==> config.mk <==
export PLATFORM = ihp-sg13g2
export DESIGN_NAME = mips_mem_arbiter
export DESIGN_NICKNAME = d
export VERILOG_FILES = /design/src/rtl/mips_mem_arbiter.sv
export SDC_FILE = /design/constraint.sdc
export NUM_CORES = 1
export LEC_CHECK = 0
export BUFFER_PORTS_ARGS = -buffer_cell sg13g2_buf_1
export CELL_PAD_IN_SITES_DETAIL_PLACEMENT = 1
export CELL_PAD_IN_SITES_GLOBAL_PLACEMENT = 1
export CORE_ASPECT_RATIO = 0.9
export CORE_MARGIN = 17
export CORE_UTILIZATION = 39
export DETAILED_ROUTE_END_ITERATION = 7
export PLACE_DENSITY_LB_ADDON = 0.08
export REMOVE_ABC_BUFFERS = 1
export SETUP_SLACK_MARGIN = 0.02
export SLEW_MARGIN = 20
export SYNTH_ARGS = -nofsm -noshare
export SYNTH_HDL_FRONTEND = slang
export SYNTH_SLANG_ARGS = --single-unit
==> constraint.sdc <==
create_clock -name clk -period 3.2 [get_ports clk]
set_input_delay 0.16 -clock clk [delete_from_list [all_inputs] [get_ports clk]]
set_output_delay 0.16 -clock clk [all_outputs]
set_load 0.05 [all_outputs]
==> src/rtl/mips_mem_arbiter.sv <==
// mips_mem_arbiter: shares one Avalon-style bus between instruction fetch and data ports.
// Define MIPS_ARB_RR_EN for round-robin arbitration; otherwise data has fixed priority.
module mips_mem_arbiter #(
   parameter int ADDR_W  = 32,
   parameter int DATA_W  = 32,
   parameter int TIMEOUT = 1024
) (
   input  logic              clk,
   input  logic              reset,
   input  logic [ADDR_W-1:0] i_address,
   input  logic              i_read,
   output logic [DATA_W-1:0] i_readdata,
   output logic              i_waitrequest,
   input  logic [ADDR_W-1:0] d_address,
   input  logic              d_read,
   input  logic              d_write,
   input  logic [3:0]        d_byteenable,
   input  logic [DATA_W-1:0] d_writedata,
   output logic [DATA_W-1:0] d_readdata,
   output logic              d_waitrequest,
   output logic [ADDR_W-1:0] m_address,
   output logic              m_read,
   output logic              m_write,
   output logic [3:0]        m_byteenable,
   output logic [DATA_W-1:0] m_writedata,
   input  logic [DATA_W-1:0] m_readdata,
   input  logic              m_waitrequest,
   output logic              err_timeout,
   output logic              err_protocol
);
   typedef enum logic [1:0] {IDLE, GRANT_I, GRANT_D} state_t;
   localparam int CW = TIMEOUT > 0 ? $clog2(TIMEOUT + 1) : 1;
   state_t state, state_nx;
   logic [CW-1:0] cnt;
   logic d_req, pick_d, pick_i, granted, abort, fin, done_i, done_d;
   logic [DATA_W-1:0] fin_data;
   assign d_req = d_read | d_write;
`ifdef MIPS_ARB_RR_EN
   logic rr_i;
   assign pick_d = d_req && !(i_read && rr_i);
`else
   assign pick_d = d_req;
`endif
   assign pick_i = i_read && !pick_d;
   assign granted = state != IDLE;
   assign abort = granted && TIMEOUT > 0 && int'(cnt) == TIMEOUT;
   // A reset edge swallows any completion so neither requester sees a stray handshake
   assign fin = granted && (!m_waitrequest || abort) && !reset;
   assign done_i = fin && state == GRANT_I;
   assign done_d = fin && state == GRANT_D;
   assign fin_data = abort ? DATA_W'(32'hDEADBEEF) : m_readdata;
   assign i_waitrequest = !done_i;
   assign d_waitrequest = !done_d;
   assign i_readdata = done_i ? fin_data : '0;
   assign d_readdata = done_d ? fin_data : '0;
   always_comb begin
      state_nx = state;
      if (state == IDLE)
         state_nx = pick_d ? GRANT_D : pick_i ? GRANT_I : IDLE;
      else if (fin)
         state_nx = IDLE;
   end
   always_ff @(posedge clk) begin
      if (reset) begin
         state        <= IDLE;
         m_address    <= '0;
         m_read       <= 1'b0;
         m_write      <= 1'b0;
         m_byteenable <= '0;
         m_writedata  <= '0;
         cnt          <= '0;
         err_timeout  <= 1'b0;
         err_protocol <= 1'b0;
`ifdef MIPS_ARB_RR_EN
         rr_i         <= 1'b0;
`endif
      end else begin
         state <= state_nx;
         if (state == IDLE) begin
            cnt <= '0;
            if (pick_d || pick_i) begin
               m_address    <= pick_d ? d_address : i_address;
               m_read       <= pick_d ? d_read && !d_write : 1'b1;
               m_write      <= pick_d && d_write;
               m_byteenable <= pick_d ? d_byteenable : 4'hF;
               m_writedata  <= pick_d ? d_writedata : '0;
               err_protocol <= err_protocol | (pick_d && d_read && d_write);
            end
         end else if (fin) begin
            m_read      <= 1'b0;
            m_write     <= 1'b0;
            cnt         <= '0;
            err_timeout <= err_timeout | abort;
`ifdef MIPS_ARB_RR_EN
            rr_i        <= !rr_i;
`endif
         end else begin
            cnt <= cnt + CW'(1);
         end
      end
   end
endmodule

==> impl_metrics.env, run 1 <==
export IMPL_cts_resized=0
export IMPL_core_region_area_sq_um=22200
export IMPL_fillers=1629
export IMPL_postCtsHoldBufs=0
export IMPL_grt_pass1_wl_microns=39200
export IMPL_reg2regPathDepth=7
export IMPL_synth_distinct_cells=30
export IMPL_reg2reg_from="state[1]$_SDFFE_PP0P_"
export IMPL_cts_buffers=17
export IMPL_r2r_slack_ns=1.57
export IMPL_drive_gt1_share_pct=4.39
export IMPL_track_usage_pct=10.0
export IMPL_endpoint_kind="primary output"
export IMPL_drv_fanout=1
export IMPL_htreeDepth=4
export IMPL_io_buffers=275
export IMPL_final_cells=935
export IMPL_status="finished, violations left"
export IMPL_overflow=0
export IMPL_viasPerCell=5.45
export IMPL_cts_sinks=85
export IMPL_timing_fmax_mhz=452
export IMPL_fin_crit_sh_pct=69.1
export IMPL_tightest_slew_ns=0.407
export IMPL_synth_largest_area_cell="dfrbpq_1"
export IMPL_post_route_drc_count=0
export IMPL_synth_top_area_share_pct=46.6
export IMPL_slew_headroom_pct=83.8
export IMPL_postCtsSetupBuffers=0
export IMPL_powerDensity_nw_per_um2=266
export IMPL_hold_class="primary input to register"
export IMPL_grt_pass1_vias=5412
export IMPL_clockRootBuffer="buf_8"
export IMPL_synth_compound_area_share_pct=8.37
export IMPL_start_kind="register"
export IMPL_tap_cells=0
export IMPL_yosysWarnings=1
export IMPL_die_area_sq_um=34400
export IMPL_endpoint="i_readdata[27]"
export IMPL_drtIter0Drc=247
export IMPL_diodes=0
export IMPL_fin_worst_skew_ns=0.00471
export IMPL_gp_congestion=0.569
export IMPL_cts_tree="built"
export IMPL_crit_arrival_ns=2.05
export IMPL_detail_route_antenna_nets=0
export IMPL_finalSetupViolCount=0
export IMPL_ir_drop_mv=2.24
export IMPL_area_delta_synth_final_pct=36.5
export IMPL_grt_max_degree=17
export IMPL_synthCells=539
export IMPL_synth_seq_area_share_pct=46.6
export IMPL_reg2reg_to="m_address[8]$_SDFFE_PP0P_"
export IMPL_nets=1064
export IMPL_rsz0062_at_grt="no"
export IMPL_die_w_microns=194
export IMPL_period_needed_ns=2.21
export IMPL_cts_path_max_buffers=2
export IMPL_failed_checks="fanout limit"
export IMPL_dp_hpwl_microns=22200
export IMPL_antenna_found_initial=0
export IMPL_synth_comb_area_leader="simple AND/OR/NAND/NOR gates"
export IMPL_hold_viol=0
export IMPL_avgSynthCellArea_sq_um=16.6
export IMPL_ys_top_cells_by_count="nor2_1, dfrbpq_1, nor4_1, nor3_1, buf_1"
export IMPL_critPathRequiredTime_ns=3.04
export IMPL_synthSimpleGateAreaFrac_pct=28.2
export IMPL_first_pass_iters=4
export IMPL_dp_cells=907
export IMPL_worstSetupStartpoint="cnt[4]$_SDFF_PP0_"
export IMPL_insertion_delay_ns=0.29
export IMPL_row_count=37
export IMPL_dieHeight_microns=178
export IMPL_post_synth_top_count_cell="nor2_1"
export IMPL_synth_mux_area_share_pct=6.70
export IMPL_via_count=5095
export IMPL_cap_violations=0
export IMPL_wl_per_cell_microns=28.3
export IMPL_synth_area_sq_um=8940
export IMPL_synth_xor_area_share_pct=1.62
export IMPL_critPathMaxFanout=8
export IMPL_setup_tns_ns=0
export IMPL_p_leak_nw=581
export IMPL_yosys_most_used_dff="dfrbpq_1"
export IMPL_clk_pin_slew_worst_paths_ns=0.03
export IMPL_synth_seq_cells=85
export IMPL_slew_violations=0
export IMPL_critPathKind="register to primary output"
export IMPL_pin_count=276
export IMPL_initial_core_util_pct=40.2
export IMPL_synth_area_top_cells="dfrbpq_1, nor2_1, mux2_1"
export IMPL_wl_microns=26500
-- cells in the final DEF, fill, tap and decap left out, types with 16 or more instances in the layout --
master and count:
a21oi_1 30, a22oi_1 33, buf_1 349, buf_16 16, dfrbpq_1 85, inv_1 23, mux2_1 33, nand2_1 26
nor2_1 99, nor3_1 43, nor4_1 44, nor4_2 22, tiehi 85
-- state kept, by name, indices dropped and copies added (netlist names) --
register / flops
state: 2
err_timeout: 1
cnt: 11
m_writedata: 32
err_protocol: 1
m_byteenable: 4
m_address: 32
m_write: 1
m_read: 1
-- routing by layer --
metal	global-route usage [%]	wire (microns)
Metal2	26.0	14600
Metal3	15.3	11500
Metal5	0	15
Metal4	0	452
-- per-stage QoR --
stage	worst slack [ns]	area [sq um]	total power, mW	hold slack [ns]	util [%]
floorplan	0.499	8860	1.94	0.213	-
global placement	1.40	11400	2.13	0.286	51.3
detailed placement	1.28	11400	2.15	0.289	51.3
CTS	0.961	12200	3.27	0.0346	54.9
global route	0.775	12200	3.36	0.0350	54.9
finish	0.989	12200	3.24	0.0531	54.9
-- where the power goes --
part           total [mW]  internal [mW]  switching [mW]
logic               0.554          0.151           0.403
registers            1.58           1.55          0.0303
clock network        1.11          0.758           0.347
-- critical path: stages, from the launching register on --
cell and delay [ns]:
dfrbpq_1 0.23, nor4_2 0.15, nor2b_1 0.25, a21oi_2 0.14, buf_1 0.16, buf_1 0.19
buf_1 0.20, nor4_1 0.19, buf_1 0.25
-- layout make-up --
cell class                      instances  area [sq um]  area share (%)
Sequential cell                        85          4160            34.1
Timing Repair Buffer                  349          2530            20.8
Multi-Input combinational cell        376          4010            32.9
Tie cell                               85           617            5.06
Clock buffer                           17           749            6.14
Inverter                               12          65.3           0.535
Clock inverter                         11          59.9           0.491
-- how the worst min path moves through the flow --
| stage | slack [ns] | endpoint | from | cells after the start |
|---|---|---|---|---|
| detailed placement | 0.29 | err_protocol$_SDFFE_PP0P_ | err_protocol$_SDFFE_PP0P_ | 2 |
| floorplan | 0.21 | err_protocol$_SDFFE_PP0P_ | reset | 1 |
| CTS | 0.03 | m_byteenable[1]$_SDFFE_PP0P_ | d_byteenable[1] | 3 |
| global placement | 0.29 | err_protocol$_SDFFE_PP0P_ | err_protocol$_SDFFE_PP0P_ | 2 |
| global route | 0.03 | m_byteenable[1]$_SDFFE_PP0P_ | d_byteenable[1] | 3 |
| finish | 0.05 | m_byteenable[1]$_SDFFE_PP0P_ | d_byteenable[1] | 3 |
-- cell families (layout without fill, tap and decap cells) --
group | after synthesis | count (layout)
xor gates and xnor gates | 10 | 10
other | 1 | 85
buffers and inverters | 77 | 389
and+or+nand+nor | 260 | 260
muxes | 33 | 33
DFF | 85 | 85
AOI/OAI and AO/OA | 73 | 73
(Power assumes the default switching activity.)
==> run 2: changes to the inputs <==
CORE_UTILIZATION = 33   (was 39)
clock period = 2 ns   (was 3.2 ns; I/O delays follow)
==> run 2 against run 1 <==
The flow still finishes with violations (fanout limit). Wire length increased by 5.6%. Sequential power grew 61%. Worst setup slack worse by 0.86 ns. Sequential share of layout area fell by 1.8 points. Clock-buffer cell count did not move. Worst hold slack worse by 0.052 ns. Largest cell class unchanged. Largest power group unchanged.
==> impl_metrics.env, run 2 (synthesis results as in run 1) <==
export IMPL_status="finished, violations left"
export IMPL_failed_checks="fanout limit"
export IMPL_whs_ns=0.00161
export IMPL_powerDensity_nw_per_um2=407
export IMPL_detail_route_antenna_nets=0
export IMPL_hold_path_end="m_writedata[2]$_SDFFE_PP0P_"
export IMPL_slew_violations=0
export IMPL_gp_congestion=0.554
export IMPL_insertion_delay_ns=0.30
export IMPL_reg2reg_from="state[1]$_SDFFE_PP0P_"
export IMPL_fin_ws_ns=0.132
export IMPL_grt_metal2_usage_pct=23.5
export IMPL_min_path_cells=3
export IMPL_row_count=40
export IMPL_grt_max_degree=17
export IMPL_reg_top3="m_address (32), m_writedata (32), cnt (11)"
export IMPL_wl_microns=28000
export IMPL_reg2reg_to="m_writedata[17]$_SDFFE_PP0P_"
export IMPL_fin_crit_sh_pct=93.4
export IMPL_final_cells=980
export IMPL_first_pass_iters=4
export IMPL_antenna_found_initial=0
export IMPL_fillers=1887
export IMPL_dp_cells=919
export IMPL_diodes=0
export IMPL_nets=1109
export IMPL_die_w_microns=207
export IMPL_tightest_slew_ns=0.348
export IMPL_post_route_drc_count=0
export IMPL_critPathRequiredTime_ns=1.90
export IMPL_dp_slack_ns=0.368
export IMPL_io_buffers=275
export IMPL_reg2regPathDepth=6
export IMPL_dp_hpwl_microns=23100
export IMPL_cap_violations=0
export IMPL_grt_pass1_wl_microns=41400
export IMPL_tap_cells=0
export IMPL_htreeDepth=4
export IMPL_timing_fmax_mhz=535
export IMPL_finalInstanceArea_sq_um=12900
export IMPL_critPathMaxFanout=7
export IMPL_die_area_sq_um=39500
export IMPL_ir_drop_mv=6.86
export IMPL_fin_worst_skew_ns=0.00506
export IMPL_drive_gt1_share_pct=6.94
export IMPL_via_count=5294
export IMPL_cts_sinks=85
export IMPL_core_region_area_sq_um=26100
export IMPL_drtIter0Drc=266
export IMPL_cts_tree="built"
export IMPL_use_metal4_pct=0.111
export IMPL_clockRootBuffer="buf_8"
export IMPL_crit_arrival_ns=1.77
export IMPL_endpoint_kind="primary output"
export IMPL_dpl_cell_area_sq_um=11500
export IMPL_initial_core_util_pct=34.2
export IMPL_period_needed_ns=1.87
export IMPL_wl_per_cell_microns=28.6
export IMPL_finalSetupViolCount=0
export IMPL_pin_count=276
export IMPL_grt_util_metal3_pct=14.1
export IMPL_drv_fanout=1
export IMPL_area_delta_synth_final_pct=44.0
export IMPL_hold_class="primary input to register"
export IMPL_start_kind="register"
export IMPL_cts_buffers=17
export IMPL_p_leak_nw=800
export IMPL_viasPerCell=5.40
export IMPL_rsz0062_at_grt="yes"
export IMPL_overflow=0
export IMPL_r2r_slack_ns=0.39
export IMPL_grt_pass1_vias=5705
export IMPL_cts_path_max_buffers=2
export IMPL_final_common_cell="buf_1"
export IMPL_hold_viol=0
export IMPL_critPathKind="register to primary output"
export IMPL_finalPower_mw=5.24
export IMPL_dieHeight_microns=190
export IMPL_final_cell_mix="buf_1, nor2_1, dfrbpq_1, tiehi"
export IMPL_track_usage_pct=9.19
export IMPL_grt_busiest_layer="Metal2"
export IMPL_clk_pin_slew_worst_paths_ns=0.03
export IMPL_hp_start="d_writedata[2]"
export IMPL_slew_headroom_pct=86.1
==> run 2: cell count changes in the layout (fill, tap and decap cells not counted), moves of 2 or more <==
cell,delta
dlygate4sd3_1,+31
buf_2,+22
buf_1,-10
buf_4,+2
==> run 2: where the power goes <==
part           internal, mW  total [mW]  switching (mW)
clock                  1.21        1.77           0.553
combinational         0.287       0.942           0.655
sequential             2.48        2.54          0.0510
==> run 2: worst max-delay path by stage <==
stage | start | depth (start not counted) | to
2_1_floorplan | cnt[2]$_SDFF_PP0_ | 4 | d_readdata[0]
3_3_place_gp | cnt[4]$_SDFF_PP0_ | 7 | i_readdata[28]
3_5_place_dp | cnt[0]$_SDFF_PP0_ | 7 | i_readdata[11]
4_1_cts | cnt[0]$_SDFF_PP0_ | 7 | i_readdata[11]
5_1_grt | cnt[4]$_SDFF_PP0_ | 7 | i_readdata[9]
6_report | cnt[4]$_SDFF_PP0_ | 7 | d_readdata[10]
==> run 2: metrics by stage <==
step / TNS [ns] / utilization, %
after global routing: 0 / 49.3
final: 0 / 49.3
after CTS: 0 / 49.0
after floorplan: -37.54 / -
after global placement: 0 / 44.0
after detailed placement: 0 / 44.0
==> run 2: critical path, cell delays in order (launching register included) <==
cell and delay [ns]:
dfrbpq_1 0.23, nor4_2 0.18, nor2b_2 0.21, buf_2 0.16
buf_1 0.17, a21oi_1 0.15, nor4_2 0.13, buf_1 0.24
==> run 2: timing repair <==
item,CTS,global route
setup endpoints to repair,0,40
resized for setup,0,19
endpoints found under the hold margin,30,1
setup buffers,0,2
hold buffers,30,1
==> run 2: area by class of cell <==
| type | count | area, sq um | area share (%) |
|---|---|---|---|
| timing repair buffer | 394 | 3200 | 24.8 |
| sequential | 85 | 4160 | 32.3 |
| tie | 85 | 617 | 4.79 |
| clock buffer | 17 | 749 | 5.82 |
| clock inverter | 11 | 59.9 | 0.465 |
| multi-input combinational | 376 | 4020 | 31.3 |
| inverter | 12 | 65.3 | 0.507 |
==> run 2: per-layer routing <==
layer,part of all wire (%),routed length [microns],up-vias
Metal5,0,0,-
Metal4,1.7,476,0
Metal3,43,12100,76
Metal2,55,15400,2444
Metal1,-,-,2774
==> run 3: changes to the inputs <==
ABC_AREA = 1   (was unset)
CORE_UTILIZATION = 31   (was 33)
==> run 3 against run 2 <==
The run still ends with fanout limit unresolved. Critical path depth grew 3. Synthesized cell count fell by 5.0%. Maximum frequency grew 1.1%. Critical endpoint is now i_readdata[31]. Largest power group unchanged.
==> impl_metrics.env, run 3 <==
export IMPL_status="finished, violations left"
export IMPL_failed_checks="fanout limit"
export IMPL_wl_microns=25900
export IMPL_synth_mux_area_share_pct=0
export IMPL_synth_compound_area_share_pct=25.0
export IMPL_synth_area_top_cells="dfrbpq_1, a21oi_2, a21oi_1"
export IMPL_die_w_microns=206
export IMPL_dp_hpwl_microns=21800
export IMPL_dp_cells=897
export IMPL_synth_comb_area_leader="compound AO/OA/AOI/OAI gates"
export IMPL_dieHeight_microns=189
export IMPL_pwr_share_seq_pct=49.5
export IMPL_powerDensity_nw_per_um2=412
export IMPL_detail_route_antenna_nets=0
export IMPL_row_count=40
export IMPL_hold_class="primary input to register"
export IMPL_fin_worst_skew_ns=0.00929
export IMPL_yosys_most_used_dff="dfrbpq_1"
export IMPL_critPathKind="register to primary output"
export IMPL_whs_ns=0.00784
export IMPL_final_util_pct=47.8
export IMPL_grt_max_degree=17
export IMPL_ir_drop_mv=3.36
export IMPL_reg_top3="m_address (32), m_writedata (32), cnt (11)"
export IMPL_rsz0062_at_grt="no"
export IMPL_fin_crit_sh_pct=92.4
export IMPL_tap_cells=0
export IMPL_grt_pass1_wl_microns=38200
export IMPL_setup_tns_ns=0
export IMPL_clock_power_share_pct=34.5
export IMPL_critPathRequiredTime_ns=1.90
export IMPL_timing_fmax_mhz=541
export IMPL_endpoint_kind="primary output"
export IMPL_synth_xor_area_share_pct=0
export IMPL_period_needed_ns=1.85
export IMPL_finalPower_mw=5.12
export IMPL_grt_pass1_vias=5303
export IMPL_synth_seq_area_share_pct=50.2
export IMPL_synth_area_sq_um=8300
export IMPL_final_cells=968
export IMPL_post_route_drc_count=0
export IMPL_slew_headroom_pct=89.2
export IMPL_synthSimpleGateAreaFrac_pct=14.9
export IMPL_avgSynthCellArea_sq_um=16.2
export IMPL_antenna_found_initial=0
export IMPL_p_leak_nw=822
export IMPL_share_comb_of_total_power_pct=16.0
export IMPL_overflow=0
export IMPL_clk_pin_slew_worst_paths_ns=0.03
export IMPL_yosysWarnings=1
export IMPL_synth_seq_cells=85
export IMPL_crit_arrival_ns=1.75
export IMPL_fillers=1902
export IMPL_finalSetupViolCount=0
export IMPL_critPathMaxFanout=8
export IMPL_tightest_slew_ns=0.271
export IMPL_drive_gt1_share_pct=11.3
export IMPL_cts_buffers=17
export IMPL_ys_top_cells_by_count="dfrbpq_1, a21oi_1, a21oi_2, inv_1, nor2_1"
export IMPL_cap_violations=0
export IMPL_synth_largest_area_cell="dfrbpq_1"
export IMPL_drtIter0Drc=186
export IMPL_io_buffers=275
export IMPL_via_count=4856
export IMPL_slew_violations=0
export IMPL_switching_share_pct=23.1
export IMPL_synthCells=512
export IMPL_p_sw_mw=1.18
export IMPL_htreeDepth=4
export IMPL_first_pass_iters=4
export IMPL_synth_top_area_share_pct=50.2
export IMPL_synth_distinct_cells=25
export IMPL_area_delta_synth_final_pct=49.6
export IMPL_core_region_area_sq_um=26000
export IMPL_track_usage_pct=8.69
export IMPL_final_cell_mix="buf_1, dfrbpq_1, tiehi, a21oi_1, inv_1"
export IMPL_p_int_mw=3.93
export IMPL_nets=1097
export IMPL_final_common_cell="buf_1"
export IMPL_die_area_sq_um=39100
export IMPL_gp_congestion=0.577
export IMPL_hold_viol=0
export IMPL_initial_core_util_pct=31.9
export IMPL_start_kind="register"
export IMPL_diodes=0
export IMPL_cts_path_max_buffers=2
export IMPL_viasPerCell=5.02
export IMPL_drv_fanout=1
export IMPL_wl_per_cell_microns=26.8
export IMPL_post_synth_top_count_cell="dfrbpq_1"
export IMPL_cts_sinks=85
export IMPL_insertion_delay_ns=0.30
export IMPL_cts_tree="built"
export IMPL_pin_count=276
export IMPL_clockRootBuffer="buf_8"
## run 3: path summary, 6_finish.rpt
path | startpoint | to | slack (ns) | cells past startpoint
max | state[0]$_SDFFE_PP0P_ | i_readdata[31] | 0.15 | 10
min | d_writedata[28] | m_writedata[28]$_SDFFE_PP0P_ | 0.008 | 3
max reg2reg | state[0]$_SDFFE_PP0P_ | m_writedata[8]$_SDFFE_PP0P_ | 0.59 | 8
min reg2reg | err_timeout$_SDFFE_PP0P_ | err_timeout$_SDFFE_PP0P_ | 0.29 | 2
## run 3: power by group through the flow
stage / sequential (mW) / combinational, mW / clock (mW)
after floorplan: 2.77 / 0.268 / 0
after global placement: 2.55 / 0.762 / 0
after detailed placement: 2.55 / 0.772 / 0
after CTS: 2.53 / 0.815 / 1.81
after global routing: 2.54 / 0.893 / 1.88
final: 2.53 / 0.819 / 1.77
## run 3: per-stage QoR
stage / worst slack [ns] / instance area [sq um]
after floorplan: -2.32 / 8400
after global placement: 0.323 / 10900
after detailed placement: 0.290 / 10900
after CTS: 0.0209 / 12300
after global routing: 0.0130 / 12400
final: 0.152 / 12400
## run 3: routing by layer
metal	track usage, %	routed length, microns	part of all wire [%]
Metal2	21.5	14000	54
Metal3	13.9	11400	44
Metal4	0.123	424	1.6
Metal5	0	0	0
## run 3: critical path, cell delays in order, from the launching register on
cell	delay (ns)
dfrbpq_1	0.19
inv_2	0.05
nand2_2	0.06
inv_4	0.05
nor3_2	0.10
nand2_2	0.12
buf_1	0.16
buf_1	0.21
buf_2	0.20
a21oi_2	0.10
buf_1	0.23
## run 3: timing repair
action	in CTS	in global routing
setup buffers	2	4
endpoints found under the hold margin	30	6
hold buffers	31	6
setup endpoints to repair	25	40
resized for setup	3	14
pin swaps	1	1
## run 3: kinds of logic (layout without fill, tap and decap cells)
group | Yosys count | after routing
AO/OA/AOI/OAI | 193 | 193
AND/OR/NAND/NOR | 134 | 134
buffers and inverters | 99 | 471
flip-flops | 85 | 85
other | 1 | 85
## run 3: area by class of cell
class / instances / area [sq um] / area share [%]
Sequential cell: 85 / 4160 / 33.5
Clock buffer: 17 / 749 / 6.03
Tie cell: 85 / 617 / 4.97
Timing Repair Buffer: 389 / 3200 / 25.8
Inverter: 54 / 312 / 2.51
Multi-Input combinational cell: 327 / 3310 / 26.7
Clock inverter: 11 / 59.9 / 0.482
